$ cat src/rtl/exec_pkg.sv
// Shared opcodes, FSM state encoding and flag bit positions for the execute/writeback stage.
package exec_pkg;

    localparam logic [3:0] OP_ADD = 4'd0;
    localparam logic [3:0] OP_SUB = 4'd1;
    localparam logic [3:0] OP_AND = 4'd2;
    localparam logic [3:0] OP_OR  = 4'd3;
    localparam logic [3:0] OP_XOR = 4'd4;
    localparam logic [3:0] OP_SHL = 4'd5;
    localparam logic [3:0] OP_SHR = 4'd6;
    localparam logic [3:0] OP_MOV = 4'd7;
    localparam logic [3:0] OP_MUL = 4'd8;
    localparam logic [3:0] OP_CMP = 4'd9;

    typedef enum logic [2:0] {IDLE, ISSUE, OPER, MUL, WB} state_e;

    localparam int unsigned FLAG_Z = 0;
    localparam int unsigned FLAG_C = 1;
    localparam int unsigned FLAG_N = 2;

    function automatic logic op_legal(input logic [3:0] op);
        return op <= OP_CMP;
    endfunction

endpackage

$ cat src/rtl/mul8_seq.sv
// 8x8 shift-add multiplier: one partial product per cycle, done pulses on the 8th iteration.
module mul8_seq (
    input  logic        clk,
    input  logic        rst,
    input  logic        start,
    input  logic [7:0]  a,
    input  logic [7:0]  b,
    output logic [15:0] prod,
    output logic        done
);

    logic [15:0] acc_q, mcand_q, addend, sum;
    logic [7:0]  mplier_q;
    logic [2:0]  cnt_q;
    logic        busy_q;

    // prod includes the current partial product so it is complete while done is high
    always_comb begin
        addend = mplier_q[0] ? mcand_q : 16'd0;
        sum    = acc_q + addend;
        prod   = sum;
        done   = busy_q && (cnt_q == 3'd7);
    end

    always_ff @(posedge clk) begin
        if (rst) begin
            acc_q    <= '0;
            mcand_q  <= '0;
            mplier_q <= '0;
            cnt_q    <= '0;
            busy_q   <= 1'b0;
        end else if (start) begin
            acc_q    <= '0;
            mcand_q  <= {8'd0, a};
            mplier_q <= b;
            cnt_q    <= '0;
            busy_q   <= 1'b1;
        end else if (busy_q) begin
            acc_q    <= sum;
            mcand_q  <= {mcand_q[14:0], 1'b0};
            mplier_q <= {1'b0, mplier_q[7:1]};
            cnt_q    <= cnt_q + 3'd1;
            if (cnt_q == 3'd7) begin
                busy_q <= 1'b0;
            end
        end
    end

endmodule

$ cat src/rtl/exec_unit.sv
// Execute/writeback stage: issues register reads, runs the ALU or sequential multiply,
// and writes the result back through the shared register-file port A.
module exec_unit
    import exec_pkg::*;
#(
    parameter int unsigned DW = 8,
    parameter int unsigned AW = 6
) (
    input  logic          clk,
    input  logic          rst,
    input  logic          in_valid,
    output logic          in_ready,
    input  logic [3:0]    op,
    input  logic [AW-1:0] src_a,
    input  logic [AW-1:0] src_b,
    input  logic [AW-1:0] dst,
    input  logic          use_imm,
    input  logic [DW-1:0] imm,
    output logic [AW-1:0] aa,
    output logic [AW-1:0] ab,
    output logic [AW-1:0] ad,
    output logic          wr,
    output logic [DW-1:0] rd,
    input  logic [DW-1:0] ra,
    input  logic [DW-1:0] rb,
    output logic [2:0]    flags,
    output logic [DW-1:0] mul_hi,
    output logic          done,
    output logic          err
);

    state_e        state_q, state_d;
    logic [3:0]    op_q;
    logic [AW-1:0] dst_q, aa_q, ab_q;
    logic          use_imm_q;
    logic [DW-1:0] imm_q, rd_q, mul_hi_q;
    logic [2:0]    flags_q;

    logic [DW-1:0] opa, opb, alu_res;
    logic [DW:0]   alu_wide;
    logic [2:0]    alu_flags, mul_flags;
    logic          mul_start, mul_done;
    logic [15:0]   mul_prod;

    // Operands are only meaningful in OPER; ra is never looked at in any other state
    always_comb begin
        opa      = ra;
        opb      = use_imm_q ? imm_q : rb;
        alu_wide = '0;
        case (op_q)
            OP_ADD:         alu_wide = {1'b0, opa} + {1'b0, opb};
            OP_SUB, OP_CMP: alu_wide = {1'b0, opa} - {1'b0, opb};
            OP_AND:         alu_wide = {1'b0, opa & opb};
            OP_OR:          alu_wide = {1'b0, opa | opb};
            OP_XOR:         alu_wide = {1'b0, opa ^ opb};
            OP_SHL:         alu_wide = {opa, 1'b0};
            OP_SHR:         alu_wide = {opa[0], 1'b0, opa[DW-1:1]};
            OP_MOV:         alu_wide = {1'b0, opb};
            default:        alu_wide = '0;
        endcase
        alu_res           = alu_wide[DW-1:0];
        alu_flags         = '0;
        alu_flags[FLAG_N] = alu_res[DW-1];
        alu_flags[FLAG_C] = alu_wide[DW];
        alu_flags[FLAG_Z] = (alu_res == '0);
        mul_flags         = '0;
        mul_flags[FLAG_N] = mul_prod[7];
        mul_flags[FLAG_C] = |mul_prod[15:8];
        mul_flags[FLAG_Z] = (mul_prod[7:0] == 8'd0);
    end

    always_comb begin
        state_d   = state_q;
        mul_start = 1'b0;
        unique case (state_q)
            IDLE:  if (in_valid) state_d = ISSUE;
            ISSUE: state_d = OPER;
            OPER: begin
                if (!op_legal(op_q) || op_q == OP_CMP) begin
                    state_d = IDLE;
                end else if (op_q == OP_MUL) begin
                    mul_start = 1'b1;
                    state_d   = MUL;
                end else begin
                    state_d = WB;
                end
            end
            MUL:     if (mul_done) state_d = WB;
            WB:      state_d = IDLE;
            default: state_d = IDLE;
        endcase

        // Combinational outputs are masked during rst so nothing leaks before the reset edge
        in_ready = (state_q == IDLE) && !rst;
        wr       = (state_q == WB) && !rst;
        ad       = wr ? dst_q : '0;
        done     = !rst && ((state_q == WB) || (state_q == OPER && op_q == OP_CMP));
        err      = !rst && (state_q == OPER) && !op_legal(op_q);
        aa       = aa_q;
        ab       = ab_q;
        rd       = rd_q;
        flags    = flags_q;
        mul_hi   = mul_hi_q;
    end

    always_ff @(posedge clk) begin
        if (rst) begin
            state_q   <= IDLE;
            op_q      <= '0;
            dst_q     <= '0;
            use_imm_q <= 1'b0;
            imm_q     <= '0;
            aa_q      <= '0;
            ab_q      <= '0;
            rd_q      <= '0;
            mul_hi_q  <= '0;
            flags_q   <= '0;
        end else begin
            state_q <= state_d;
            if (state_q == IDLE && in_valid) begin
                op_q      <= op;
                dst_q     <= dst;
                use_imm_q <= use_imm;
                imm_q     <= imm;
                aa_q      <= src_a;
                ab_q      <= src_b;
            end
            if (state_q == OPER && op_legal(op_q) && op_q != OP_MUL) begin
                flags_q <= alu_flags;
                if (op_q != OP_CMP) begin
                    rd_q <= alu_res;
                end
            end
            if (state_q == MUL && mul_done) begin
                rd_q     <= mul_prod[DW-1:0];
                mul_hi_q <= mul_prod[15:8];
                flags_q  <= mul_flags;
            end
        end
    end

    mul8_seq u_mul (
        .clk   (clk),
        .rst   (rst),
        .start (mul_start),
        .a     (opa),
        .b     (opb),
        .prod  (mul_prod),
        .done  (mul_done)
    );

endmodule
$ cat config.mk
export PLATFORM = ihp-sg13g2
export DESIGN_NAME = exec_unit
export DESIGN_NICKNAME = d
export VERILOG_FILES = /design/src/rtl/exec_pkg.sv /design/src/rtl/mul8_seq.sv /design/src/rtl/exec_unit.sv
export SDC_FILE = /design/constraint.sdc
export NUM_CORES = 1
export LEC_CHECK = 0
export BUFFER_PORTS_ARGS = -buffer_cell sg13g2_buf_2
export CORE_UTILIZATION = 45
export DETAILED_ROUTE_END_ITERATION = 10
export GPL_ROUTABILITY_DRIVEN = 0
export PLACE_DENSITY = 0.71
export SLEW_MARGIN = 10
export SYNTH_ARGS = -nofsm -noshare
export SYNTH_HDL_FRONTEND = slang
export SYNTH_SLANG_ARGS = --single-unit
$ cat constraint.sdc
create_clock -name clk -period 2.45 [get_ports clk]
set_clock_uncertainty 0.15 [all_clocks]
set_input_delay 0.6125 -clock clk [delete_from_list [all_inputs] [get_ports clk]]
set_output_delay 0.6125 -clock clk [all_outputs]
set_load 0.01 [all_outputs]
# After elaboration in Yosys (flattened, before gate mapping)
# Index checks and enable logic that the tools add are counted.
# word_totals
register_bits	97
in_bits	50
output_inout_bits	41
word_cells	93
# classes
n_addsub	4
magnitude_cmp	1
eq_ne	18
muxes	24
bitwise_logic	3
n_reduce_logical	27
# op_table
operator	n
$pmux W9 S8	1
$mux W8	8
$mux W3	6
$add A16 B16 Y16	1
$eq A4 B3 Y1 const B	4
$logic_not A8 Y1	2
$mux W16	1
$pmux W3 S4	1
$logic_and A1 B1 Y1	11
$add A8 B8 Y9	1
$sub A8 B8 Y9	1
$and A8 B8 Y8	1
$eq A4 B2 Y1 const B	2
$eq A4 B4 Y1 const B	2
$ne A4 B4 Y1 const B	2
$or A8 B8 Y8	1
$reduce_or A8 Y1	1
$xor A8 B8 Y8	1
$eq A3 B2 Y1 const B	2
$eq A3 B3 Y1 const B	2
$mux W1	6
$mux W6	1
$reduce_bool A2 Y1	3
$eq A4 B1 Y1 const B	1
other kinds (10)	15

# Logic depth before layout (Yosys ltp)
# Gate-level depths: netlist of run 1.
# depth
word_depth	6
depth_mapped	17
depth_no_buf	12

# Cells and area by module
# From an unflattened synthesis of run 1, not the netlist that was laid out.
# hier_totals
cells_unflattened	979
area_unflattened_um2	13191.8
# by_module_without_submodules
mod	instances	cells_per_inst	area_per_inst_um2	seq_area_each_um2
exec_unit	1	536	7130.1	2596.4
mul8_seq	1	443	6061.7	2155.5

# Worst setup path before layout of run 1
# Ideal clock, no wire load.
# synth_path
kind	input to register
start	in rb[1]
end	reg flags_q[1] (netlist: flags[1])
setup_time_ns	0.124
arrival_time_ns	2.020
required_ns	2.176
slack_ns	0.156
stages	15
path_buffers	3
path_cell_list	mux2_1 buf_1 a21o_1 a21oi_1 o21ai_1 nand3_1 nand3_1 buf_2 nand4_1 and4_1 buf_2 and2_1 nor4_1 o21ai_1 a21oi_1
# synth_between
elab_chain_cells	5
elab_cells_between_ends	6
cone_classes	2 x add/sub; 4 x mux
# synth_rtl
item	line_no	text
start, declared	exec_unit.sv:25	input logic [DW-1:0] rb,
$mux W8 (*)	exec_unit.sv:48	opb = use_imm_q ? imm_q : rb;
$sub A8 B8 Y9 / $add A8 B8 Y9 (equally long branches)	exec_unit.sv:52, exec_unit.sv:51	
$pmux W9 S8 (*)	exec_unit.sv:50	case (op_q)
$mux W3 (*)	exec_unit.sv:128	if (state_q == OPER && op_legal(op_q) && op_q != OP_MUL) begin
$mux W3 (*)	exec_unit.sv:134	if (state_q == MUL && mul_done) begin
end signal, assigned	exec_unit.sv:129	flags_q <= alu_flags;
end signal, assigned	exec_unit.sv:137	flags_q <= mul_flags;
end, declared	exec_unit.sv:37	logic [2:0] flags_q;
# Every way passes the cells marked *; elsewhere a longest branch is shown, timed or not. The select of a mux whose other input is x is not followed.
# A chain may end at the register's enable or synchronous reset.

# Worst setup path after layout of run 1
# layout_path
start	reg u_mul.acc_q[1]
end	reg flags_q[1] (netlist: flags[1])
# layout_between
elab_chain_cells	3
# layout_rtl
item	line_no	text
start, declared	mul8_seq.sv:12	logic [15:0] acc_q, mcand_q, addend, sum;
start signal, assigned	mul8_seq.sv:39	acc_q <= sum;
$add A16 B16 Y16	mul8_seq.sv:20	sum = acc_q + addend;
$reduce_or A8 Y1	exec_unit.sv:68	mul_flags[FLAG_C] = |mul_prod[15:8];
$mux W3	exec_unit.sv:134	
# No other way between the ends.

==> impl_metrics.yaml, run 1 <==
synth:
  ys_top_cells_by_count: "nand2_1 (152), nor2_1 (107), a21oi_1 (103)"
  synth-seq-cells: 97
  synth_top_area_cell: "dfrbpq_1"
  synth-main-ff-cell: "dfrbpq_1"
  syn-cell-area_sq_um: 13000
  yosysMostFrequentCell: "nand2_1"
  synth_cell_types: 35
  ys_seq_area_share_pct: 36.5
  synth_area_leaders: "dfrbpq_1 (37%), nand2_1 (8.5%), a21oi_1 (7.2%)"
  yosys_warnings: 1
  synth_area_per_cell_sq_um: 13.5
  synth_top_area_share_pct: 36.5
  synthCells: 967
cells_and_area:
  antenna_cells: 0
  syn2layout_area_growth_pct: 17.2
  finalCoreUtilization_pct: 54.1
  layout-drive-gt1-share_pct: 10.7
  nets: 1242
  fillers: 1635
power_and_ir_drop:
  p_clk_share_pct: 33.5
  switchingPower_uw: 955
  peakVddDrop_uv: 4170
  p_per_area_nw_per_um2: 294
  p_leak_uw: 0.877
  power_frac_comb_pct: 15.2
  p_seq_share_pct: 51.2
  p_int_uw: 3530
  switching_share_pct: 21.3
die:
  tapCellCount: 0
  row_count: 44
  initial_utilization_pct: 46.2
  io_pins: 91
  fp.dieArea_sq_um: 42100
  die_x_microns: 205
  die_h_microns: 205
  fp.coreArea_sq_um: 28200
cts:
  clk_path_buf_depth: 2
  cts_tree: "done"
  root_buffer: "buf_8"
  htreeDepth: 4
  clock_latency_ns: 0.30
  cts_made_buffers: 17
  path_clk_slew_ns: 0.03
  clkSinkCount: 97
  cts_hold_buf: 0
placed_design:
  numPortBuffers: 90
  hpwl_mm: 22.1
  preCtsSetupSlack_ns: -0.0680
run_status:
  violations: "max-fanout violations"
  status: "complete, but fails checks"
worst_setup_path:
  crit_required_ns: 2.48
  path_delay_family: "compound AO/OA/AOI/OAI gates"
  crit_type: "flop to flop"
  cp.depth: 15
  cp-end-kind: "flop"
  arrival_ns: 2.46
  slowest_delay_ns: 0.20
  crit_chain: "a22oi_1 > buf_2 > nor2_1 > a221oi_1 > o21ai_1 > a22oi_1 > buf_1 > a21o_1 > a21o_1 > nand3_1 > xor2_1 > nand4_1 > nor4_1 > buf_2 > a21oi_1"
  worstRegToRegCells: 15
  critPathBufInv: 3
  cp_max_fo: 4
  crit_slowest_cell: "a22oi_1"
  start_kind: "flop"
sta:
  drv_fanout: 1
  hold_ws_ns: 0.147
  setup_viol: 0
  timing.final.ws_setup_ns: 0.0195
  relSlewSlack_pct: 85.0
  hold_viol_final: 0
  rsz0062_at_grt: "true"
  tightest_slew_ns: 0.377
  report.final.slew_viol_count: 0
  finalCritPeriodShare_pct: 99.2
  fmax_mhz: 411
  min_period_ns: 2.43
grt:
  grt_pass1_wl_mm: 44.0
  grt_pass1_vias: 7109
  grt_use_total_pct: 8.92
  grt_max_degree: 17
  antenna_found_initial: 0
  grt_overflow: 0
drt:
  via_per_inst: 5.78
  ant_nets: 0
  num_vias: 6966
  drt_iter0_markers: 456
  drtPass1Iterations: 5
  drc: 0
  wire_per_inst_microns: 23.1
  route.final.wire_length_mm: 27.8
flow_run:
  drv_cap: 0
worst_hold_path:
  whs_path_depth: 2
  hp-class: "flop to flop"
## worst register-to-register path, delay by kind of cell, from the launching register on
family	cells	stage delay (ns)
AO/OA/AOI/OAI	7	0.93
XOR/XNOR	1	0.19
buffers and inverters	3	0.40
flip-flops	1	0.19
AND/OR/NAND/NOR	4	0.45
## routing by layer
metal	track usage, %	routed length, microns
Metal5	0	0
Metal4	0.264	1090
Metal3	14.9	12900
Metal2	21.1	13800
## layout make-up
class | instances | area, sq um | area share (%)
inverters | 28 | 158 | 1.04
clock inverters | 15 | 81.6 | 0.535
multi-input cells | 738 | 7040 | 46.2
repair buffers | 213 | 1760 | 11.6
clock buffers | 17 | 749 | 4.91
tie cells | 97 | 704 | 4.62
flip-flops and latches | 97 | 4760 | 31.2
## repair_timing
action / CTS / global route
pin swaps: 0 / 15
endpoints found under the hold margin: 0 / 0
setup buffers: 0 / 4
resized for setup: 1 / 10
cloned: 0 / 0
endpoints found under the setup margin: 1 / 7
## power groups by stage
| stage | registers, uW | clock network [uW] | logic, uW |
|---|---|---|---|
| 6_report | 2300 | 1500 | 683 |
| 3_5_place_dp | 2320 | 0 | 673 |
| 4_1_cts | 2300 | 1530 | 677 |
| 3_3_place_gp | 2320 | 0 | 662 |
| 5_1_grt | 2310 | 1590 | 762 |
| 2_1_floorplan | 2300 | 0 | 488 |
## through the flow
| step | total power (uW) | instance area, sq um | TNS, ns | std cells |
|---|---|---|---|---|
| 2_1_floorplan | 2790 | 13700 | 0 | 1063 |
| 3_3_place_gp | 2980 | 14300 | -0.0477 | 1169 |
| 3_5_place_dp | 2990 | 14300 | -0.261 | 1169 |
| 4_1_cts | 4510 | 15200 | 0 | 1201 |
| 5_1_grt | 4660 | 15300 | -0.752 | 1205 |
| 6_report | 4490 | 15300 | 0 | 1205 |
## cells in the final DEF (no fill, tap or decap), drive strengths merged
cell type  instances
a21o              18
a21oi            103
a221oi            12
a22oi             26
and2              48
and3               6
and4               3
buf              230
dfrbpq            97
inv               43
mux2              11
mux4               3
nand2            152
nand2b            10
nand3             33
nand3b             4
nand4              8
nor2             108
nor2b             18
nor3              25
nor4              11
o21ai             69
or2                9
or3                3
tiehi             97
xnor2             33
xor2              25
## registers in the layout, summed over array words and instances (netlist names)
name            cells
aa                  6
ab                  6
dst_q               6
flags               3
imm_q               8
mul_hi              8
op_q                4
rd                  8
state_q             3
u_mul.acc_q        16
u_mul.busy_q        1
u_mul.cnt_q         3
u_mul.mcand_q      16
u_mul.mplier_q      8
use_imm_q           1
## logic make-up after synthesis
logic type / synth area share (%)
buf+inv: 9.58
flops: 36.5
other cells: 0.0558
xor+xnor: 6.47
compound gates: 17.3
simple gates: 27.7
mux: 2.41
## worst paths after layout
| check | slack (ns) | to | start |
|---|---|---|---|
| max | 0.02 | flags[1] | u_mul.acc_q[1] |
| min | 0.15 | aa[2] | aa[2] |
| max reg2reg | 0.02 | flags[1] | u_mul.acc_q[1] |
| min reg2reg | 0.15 | aa[2] | aa[2] |
No activity file was read; power rests on OpenSTA's default activity.
==> run 2, diff against run 1 <==
Settings changed: CTS_BUF_LIST from default to sg13g2_buf_4 sg13g2_buf_8 sg13g2_buf_16, GPL_TIMING_DRIVEN from default to 0.
==> run 2 against run 1 <==
  * The run ends with max-fanout violations, negative setup slack unresolved
  * Via count rose by 5.8%
  * Worst setup slack got worse by 0.025 ns
  * Die area did not move
  * Core utilization rose by 2.8 points
  * Flip-flop and latch count did not move
  * Global-route usage rose by 1.1 points
  * Critical path type unchanged
  * Highest routed layer unchanged
==> impl_metrics.yaml, run 2 (synthesis results as in run 1) <==
run_status:
  status: "complete, but fails checks"
  violations: "max-fanout violations, negative setup slack"
cts:
  cts_tree: "done"
  htreeDepth: 4
  clk_path_buf_depth: 2
  cts_hold_buf: 0
  cts_made_buffers: 17
  path_clk_slew_ns: 0.03
  clkSinkCount: 97
  root_buffer: "buf_8"
  clock_latency_ns: 0.31
worst_setup_path:
  r2r-end: "flags[1]"
  cp.depth: 17
  start_kind: "flop"
  slowest_delay_ns: 0.20
  worstRegToRegCells: 17
  crit_required_ns: 2.48
  cp_max_fo: 6
  critPathBufInv: 5
  worstSetupEndpoint: "flags[1]"
  cp-end-kind: "flop"
  crit_slowest_cell: "nand4_1"
  worstReg2RegStart: "u_mul.mcand_q[1]"
  crit_chain: "buf_8 > a22oi_1 > buf_4 > o21ai_1 > a221oi_1 > o21ai_1 > buf_4 > a22oi_1 > buf_4 > buf_1 > a21oi_1 > nor3_1 > o21ai_1 > xor2_1 > nand4_1 > nor4_2 > a21oi_2"
  rrSetupSlack_ns: -0.005
  crit_type: "flop to flop"
  crit_start: "u_mul.mcand_q[1]"
  path_delay_family: "compound AO/OA/AOI/OAI gates"
  arrival_ns: 2.49
sta:
  finalCritPeriodShare_pct: 100
  drv_fanout: 1
  min_period_ns: 2.46
  report.final.slew_viol_count: 0
  fmax_mhz: 407
  tightest_slew_ns: 0.510
  timing.final.ws_setup_ns: -0.00534
  relSlewSlack_pct: 79.6
  rsz0062_at_grt: "true"
  setup_viol: 2
  hold_viol_final: 0
grt:
  grt_pass1_wl_mm: 48.3
  grt_use_total_pct: 10.0
  grt_pass1_vias: 7093
  antenna_found_initial: 0
  grt_max_degree: 17
  grt_overflow: 0
placed_design:
  placedCellCount: 1201
  hpwl_mm: 25.1
  placed_area_sq_um: 14900
  numPortBuffers: 84
cells_and_area:
  fin_area_sq_um: 16000
  nets: 1290
  finalCoreUtilization_pct: 56.9
  fillers: 1599
  final_common_cell: "nand2_1"
  layoutNonFillerInstCount: 1253
  top_regs: "u_mul.acc_q (16), u_mul.mcand_q (16)"
  syn2layout_area_growth_pct: 23.2
  mostFrequentLayoutCells: "nand2_1 (150), buf_1 (124), buf_2 (105), nor2_1 (105)"
  antenna_cells: 0
  layout-drive-gt1-share_pct: 14.1
drt:
  drtPass1Iterations: 5
  via_per_inst: 5.88
  drt_iter0_markers: 460
  num_vias: 7367
  drc: 0
  route.final.wire_length_mm: 31.9
  ant_nets: 0
  wire_per_inst_microns: 25.5
power_and_ir_drop:
  switching_share_pct: 22.1
  power_frac_comb_pct: 16.9
  switchingPower_uw: 1010
  p_per_area_nw_per_um2: 286
  peakVddDrop_uv: 7200
  p_int_uw: 3570
  p_seq_share_pct: 50.0
  p_clk_share_pct: 33.2
  p_leak_uw: 0.845
die:
  fp.dieArea_sq_um: 42100
  die_h_microns: 205
  die_x_microns: 205
  tapCellCount: 0
  row_count: 44
  io_pins: 91
  fp.coreArea_sq_um: 28200
  initial_utilization_pct: 46.2
worst_hold_path:
  hp-class: "flop to flop"
flow_run:
  drv_cap: 0
run 2: changes by cell type in the layout (fill, tap and decap cells not counted), sizes merged:
| cell | delta |
|---|---|
| buf | +48 |
run 2: power groups by stage:
stage | combinational (uW) | sequential, uW | clock (uW)
after floorplan | 488 | 2300 | 0
after global placement | 686 | 2310 | 0
after detailed placement | 727 | 2310 | 0
after global routing | 853 | 2290 | 1600
after CTS | 740 | 2290 | 1540
final | 774 | 2290 | 1520
run 2: worst min-delay path by stage:
stage	from	to	slack, ns	cells after the start
final	aa[1]	aa[1]	0.15	2
after floorplan	dst_q[0]	dst_q[0]	0.13	2
after CTS	aa[1]	aa[1]	0.15	2
after global routing	ab[1]	ab[1]	0.17	2
after detailed placement	aa[1]	aa[1]	0.14	2
after global placement	aa[4]	aa[4]	0.14	2
run 2: area by class of cell:
class	instances	area, sq um	share of cell area, %
buffer	100	1090	6.80
clock buffer	17	749	4.68
clock inverter	15	81.6	0.509
inverter	28	158	0.985
multi-input combinational	738	7110	44.4
sequential	97	4760	29.7
tie	97	704	4.39
timing repair buffer	161	1380	8.58
run 2: layer usage:
| layer | part of all wire, % | vias up | routed length [microns] | global-route usage, % |
|---|---|---|---|---|
| Metal1 | - | 3775 | - | - |
| Metal4 | 4.0 | 0 | 1290 | 0.159 |
| Metal3 | 44 | 213 | 14100 | 15.9 |
| Metal2 | 52 | 3379 | 16500 | 25.1 |
| Metal5 | 0 | - | 0 | 0 |
run 2: worst reg2reg max path, stage by stage, from the launching register on:
cell      delay, ns
dfrbpq_1       0.18
buf_8          0.08
a22oi_1        0.09
buf_4          0.12
o21ai_1        0.06
a221oi_1       0.19
o21ai_1        0.09
buf_4          0.09
a22oi_1        0.08
buf_4          0.12
buf_1          0.08
a21oi_1        0.12
nor3_1         0.13
o21ai_1        0.11
xor2_1         0.19
nand4_1        0.20
nor4_2         0.16
a21oi_2        0.08
run 2: metrics by stage:
step / worst slack (ns) / setup TNS, ns / hold slack (ns) / power (uW)
floorplan: 0.156 / 0 / 0.127 / 2790
global placement: -0.305 / -3.06 / 0.135 / 2990
CTS: 0.00537 / 0 / 0.151 / 4570
detailed placement: -0.367 / -4.16 / 0.143 / 3040
global route: -0.119 / -0.354 / 0.168 / 4750
finish: -0.00534 / -0.00741 / 0.147 / 4580
run 2: what timing repair did:
action	in CTS	in global routing
setup buffers	6	18
pin swaps	8	23
gates resized for setup	14	25
setup endpoints to repair	17	15
==> run 3, diff against run 2 <==
==> constraint.sdc (replaced) <==
create_clock -name clk -period 2.45 [get_ports clk]
set_clock_uncertainty 0.15 [all_clocks]
set_input_delay 0.245 -clock clk [delete_from_list [all_inputs] [get_ports clk]]
set_output_delay 0.245 -clock clk [all_outputs]
set_load 0.01 [all_outputs]
==> run 3 against run 2 <==
  * The run ends with max-fanout violations unresolved
  * Non-clock buffer count rose by 31
  * Sequential share of layout area fell by 0.86 points
  * Register-to-register slack barely moved
  * Highest routed layer unchanged
==> impl_metrics.yaml, run 3 (synthesis results as in run 1) <==
sta:
  report.final.slew_viol_count: 0
  relSlewSlack_pct: 62.8
  setup_tns_ns: 0
  fmax_mhz: 409
  finalCritPeriodShare_pct: 99.9
  drv_fanout: 1
  min_period_ns: 2.45
  hold_ws_ns: 0.0361
  tightest_slew_ns: 0.932
  hold_viol_final: 0
  setup_viol: 0
  rsz0062_at_grt: "true"
die:
  die_h_microns: 205
  initial_utilization_pct: 46.2
  io_pins: 91
  row_count: 44
  die_x_microns: 205
  tapCellCount: 0
  fp.coreArea_sq_um: 28200
  fp.dieArea_sq_um: 42100
worst_setup_path:
  start_kind: "flop"
  cp_max_fo: 6
  cp-end-kind: "flop"
  slowest_delay_ns: 0.20
  crit_slowest_cell: "mux2_1"
  crit_type: "flop to flop"
  crit_required_ns: 2.48
  crit_chain: "buf_8 > a22oi_1 > buf_4 > o21ai_1 > a221oi_1 > o21ai_1 > buf_4 > a22oi_1 > buf_4 > a22oi_1 > nor4_2 > mux2_1 > a221oi_1 > xnor2_1 > buf_2 > nand2_2 > a21oi_2"
  arrival_ns: 2.48
grt:
  grt_use_total_pct: 10.3
  grt_max_degree: 17
  antenna_found_initial: 0
  grt_overflow: 0
  grt_pass1_vias: 7245
  grt_pass1_wl_mm: 49.5
flow_run:
  drv_cap: 0
cells_and_area:
  layout-drive-gt1-share_pct: 13.4
  syn2layout_area_growth_pct: 26.9
  mostFrequentLayoutCells: "nand2_1 (150), buf_1 (129), nor2_1 (105), buf_2 (102), tiehi (97)"
  top_regs: "u_mul.acc_q (16), u_mul.mcand_q (16)"
  antenna_cells: 0
  nets: 1321
  final_common_cell: "nand2_1"
  fillers: 1546
power_and_ir_drop:
  p_leak_uw: 0.830
  p_per_area_nw_per_um2: 280
  peakVddDrop_uv: 7210
cts:
  root_buffer: "buf_8"
  htreeDepth: 4
  cts_tree: "done"
  clock_latency_ns: 0.31
  cts_made_buffers: 17
  clkSinkCount: 97
  path_clk_slew_ns: 0.03
  clk_path_buf_depth: 2
drt:
  drtPass1Iterations: 5
  wire_per_inst_microns: 25.5
  drt_iter0_markers: 503
  via_per_inst: 5.87
  route.final.wire_length_mm: 32.8
  num_vias: 7534
  drc: 0
  ant_nets: 0
placed_design:
  numPortBuffers: 84
  hpwl_mm: 25.1
worst_hold_path:
  hp-class: "primary input to flop"
run_status:
  status: "complete, but fails checks"
  violations: "max-fanout violations"
-- run 3: changes by cell type in the layout (fill, tap and decap cells not counted) --
cell,previous run,this run
buf_1,124,129
buf_2,105,102
nor4_2,5,4
a21oi_1,97,96
dlygate4sd3_1,0,31
nor4_1,6,7
buf_4,18,16
a21oi_2,6,7
-- run 3: worst max-delay path, delay by kind of cell, from the launching register on --
family / cells / cell delay [ns]
compound gates: 8 / 0.86
buf+inv: 5 / 0.55
simple gates: 2 / 0.25
mux: 1 / 0.20
flops: 1 / 0.18
xor+xnor: 1 / 0.14
-- run 3: final cells by class --
type | count | area (sq um) | share of cell area (%)
inverter | 28 | 158 | 0.956
multi-input combinational | 738 | 7110 | 43.1
clock buffer | 17 | 749 | 4.54
clock inverter | 15 | 81.6 | 0.495
sequential | 97 | 4760 | 28.8
timing repair buffer | 191 | 1860 | 11.3
buffer | 101 | 1090 | 6.63
tie | 97 | 704 | 4.26
-- run 3: per-layer routing --
layer / global-route usage (%) / wire length, microns / vias up / part of all wire [%]
Metal3: 16.0 / 14300 / 199 / 44
Metal4: 0.159 / 1250 / 0 / 3.8
Metal1: - / - / 3837 / -
Metal5: 0 / 0 / - / 0
Metal2: 26.1 / 17200 / 3498 / 53
-- run 3: worst paths after layout --
path,slack (ns),cells after the start,start,endpoint
setup / recovery,0.003,17,u_mul.mcand_q[1],mul_hi[6]
hold / removal,0.04,3,ra[0],u_mul.mcand_q[0]
setup reg to reg,0.003,17,u_mul.mcand_q[1],mul_hi[6]
hold reg to reg,0.15,2,aa[1],aa[1]
-- run 3: repair_timing --
item                                    4_1_cts  5_1_grt
gates cloned                                  0        0
pin swaps                                     8       23
setup buffers                                 6       17
endpoints found under the setup margin        8       14
resized for setup                             8       24
hold buffers                                 31        0
endpoints found under the hold margin        31        0
-- run 3: power breakdown --
group          total [uW]  internal (uW)  switching (uW)
Sequential           2290           2260            36.2
Clock                1520            997             524
Combinational         812            345             467
-- run 3: stage by stage --
step	std cells	setup WS, ns	cell area (sq um)	total power [uW]	utilization, %
after global routing	1284	-0.119	16500	4780	58.6
after global placement	1147	-0.0733	14500	2990	51.4
final	1284	0.00310	16500	4620	58.6
after detailed placement	1201	-0.236	14900	3040	52.7
after CTS	1269	0.00530	16300	4600	57.8
after floorplan	1063	0.251	13700	2790	-
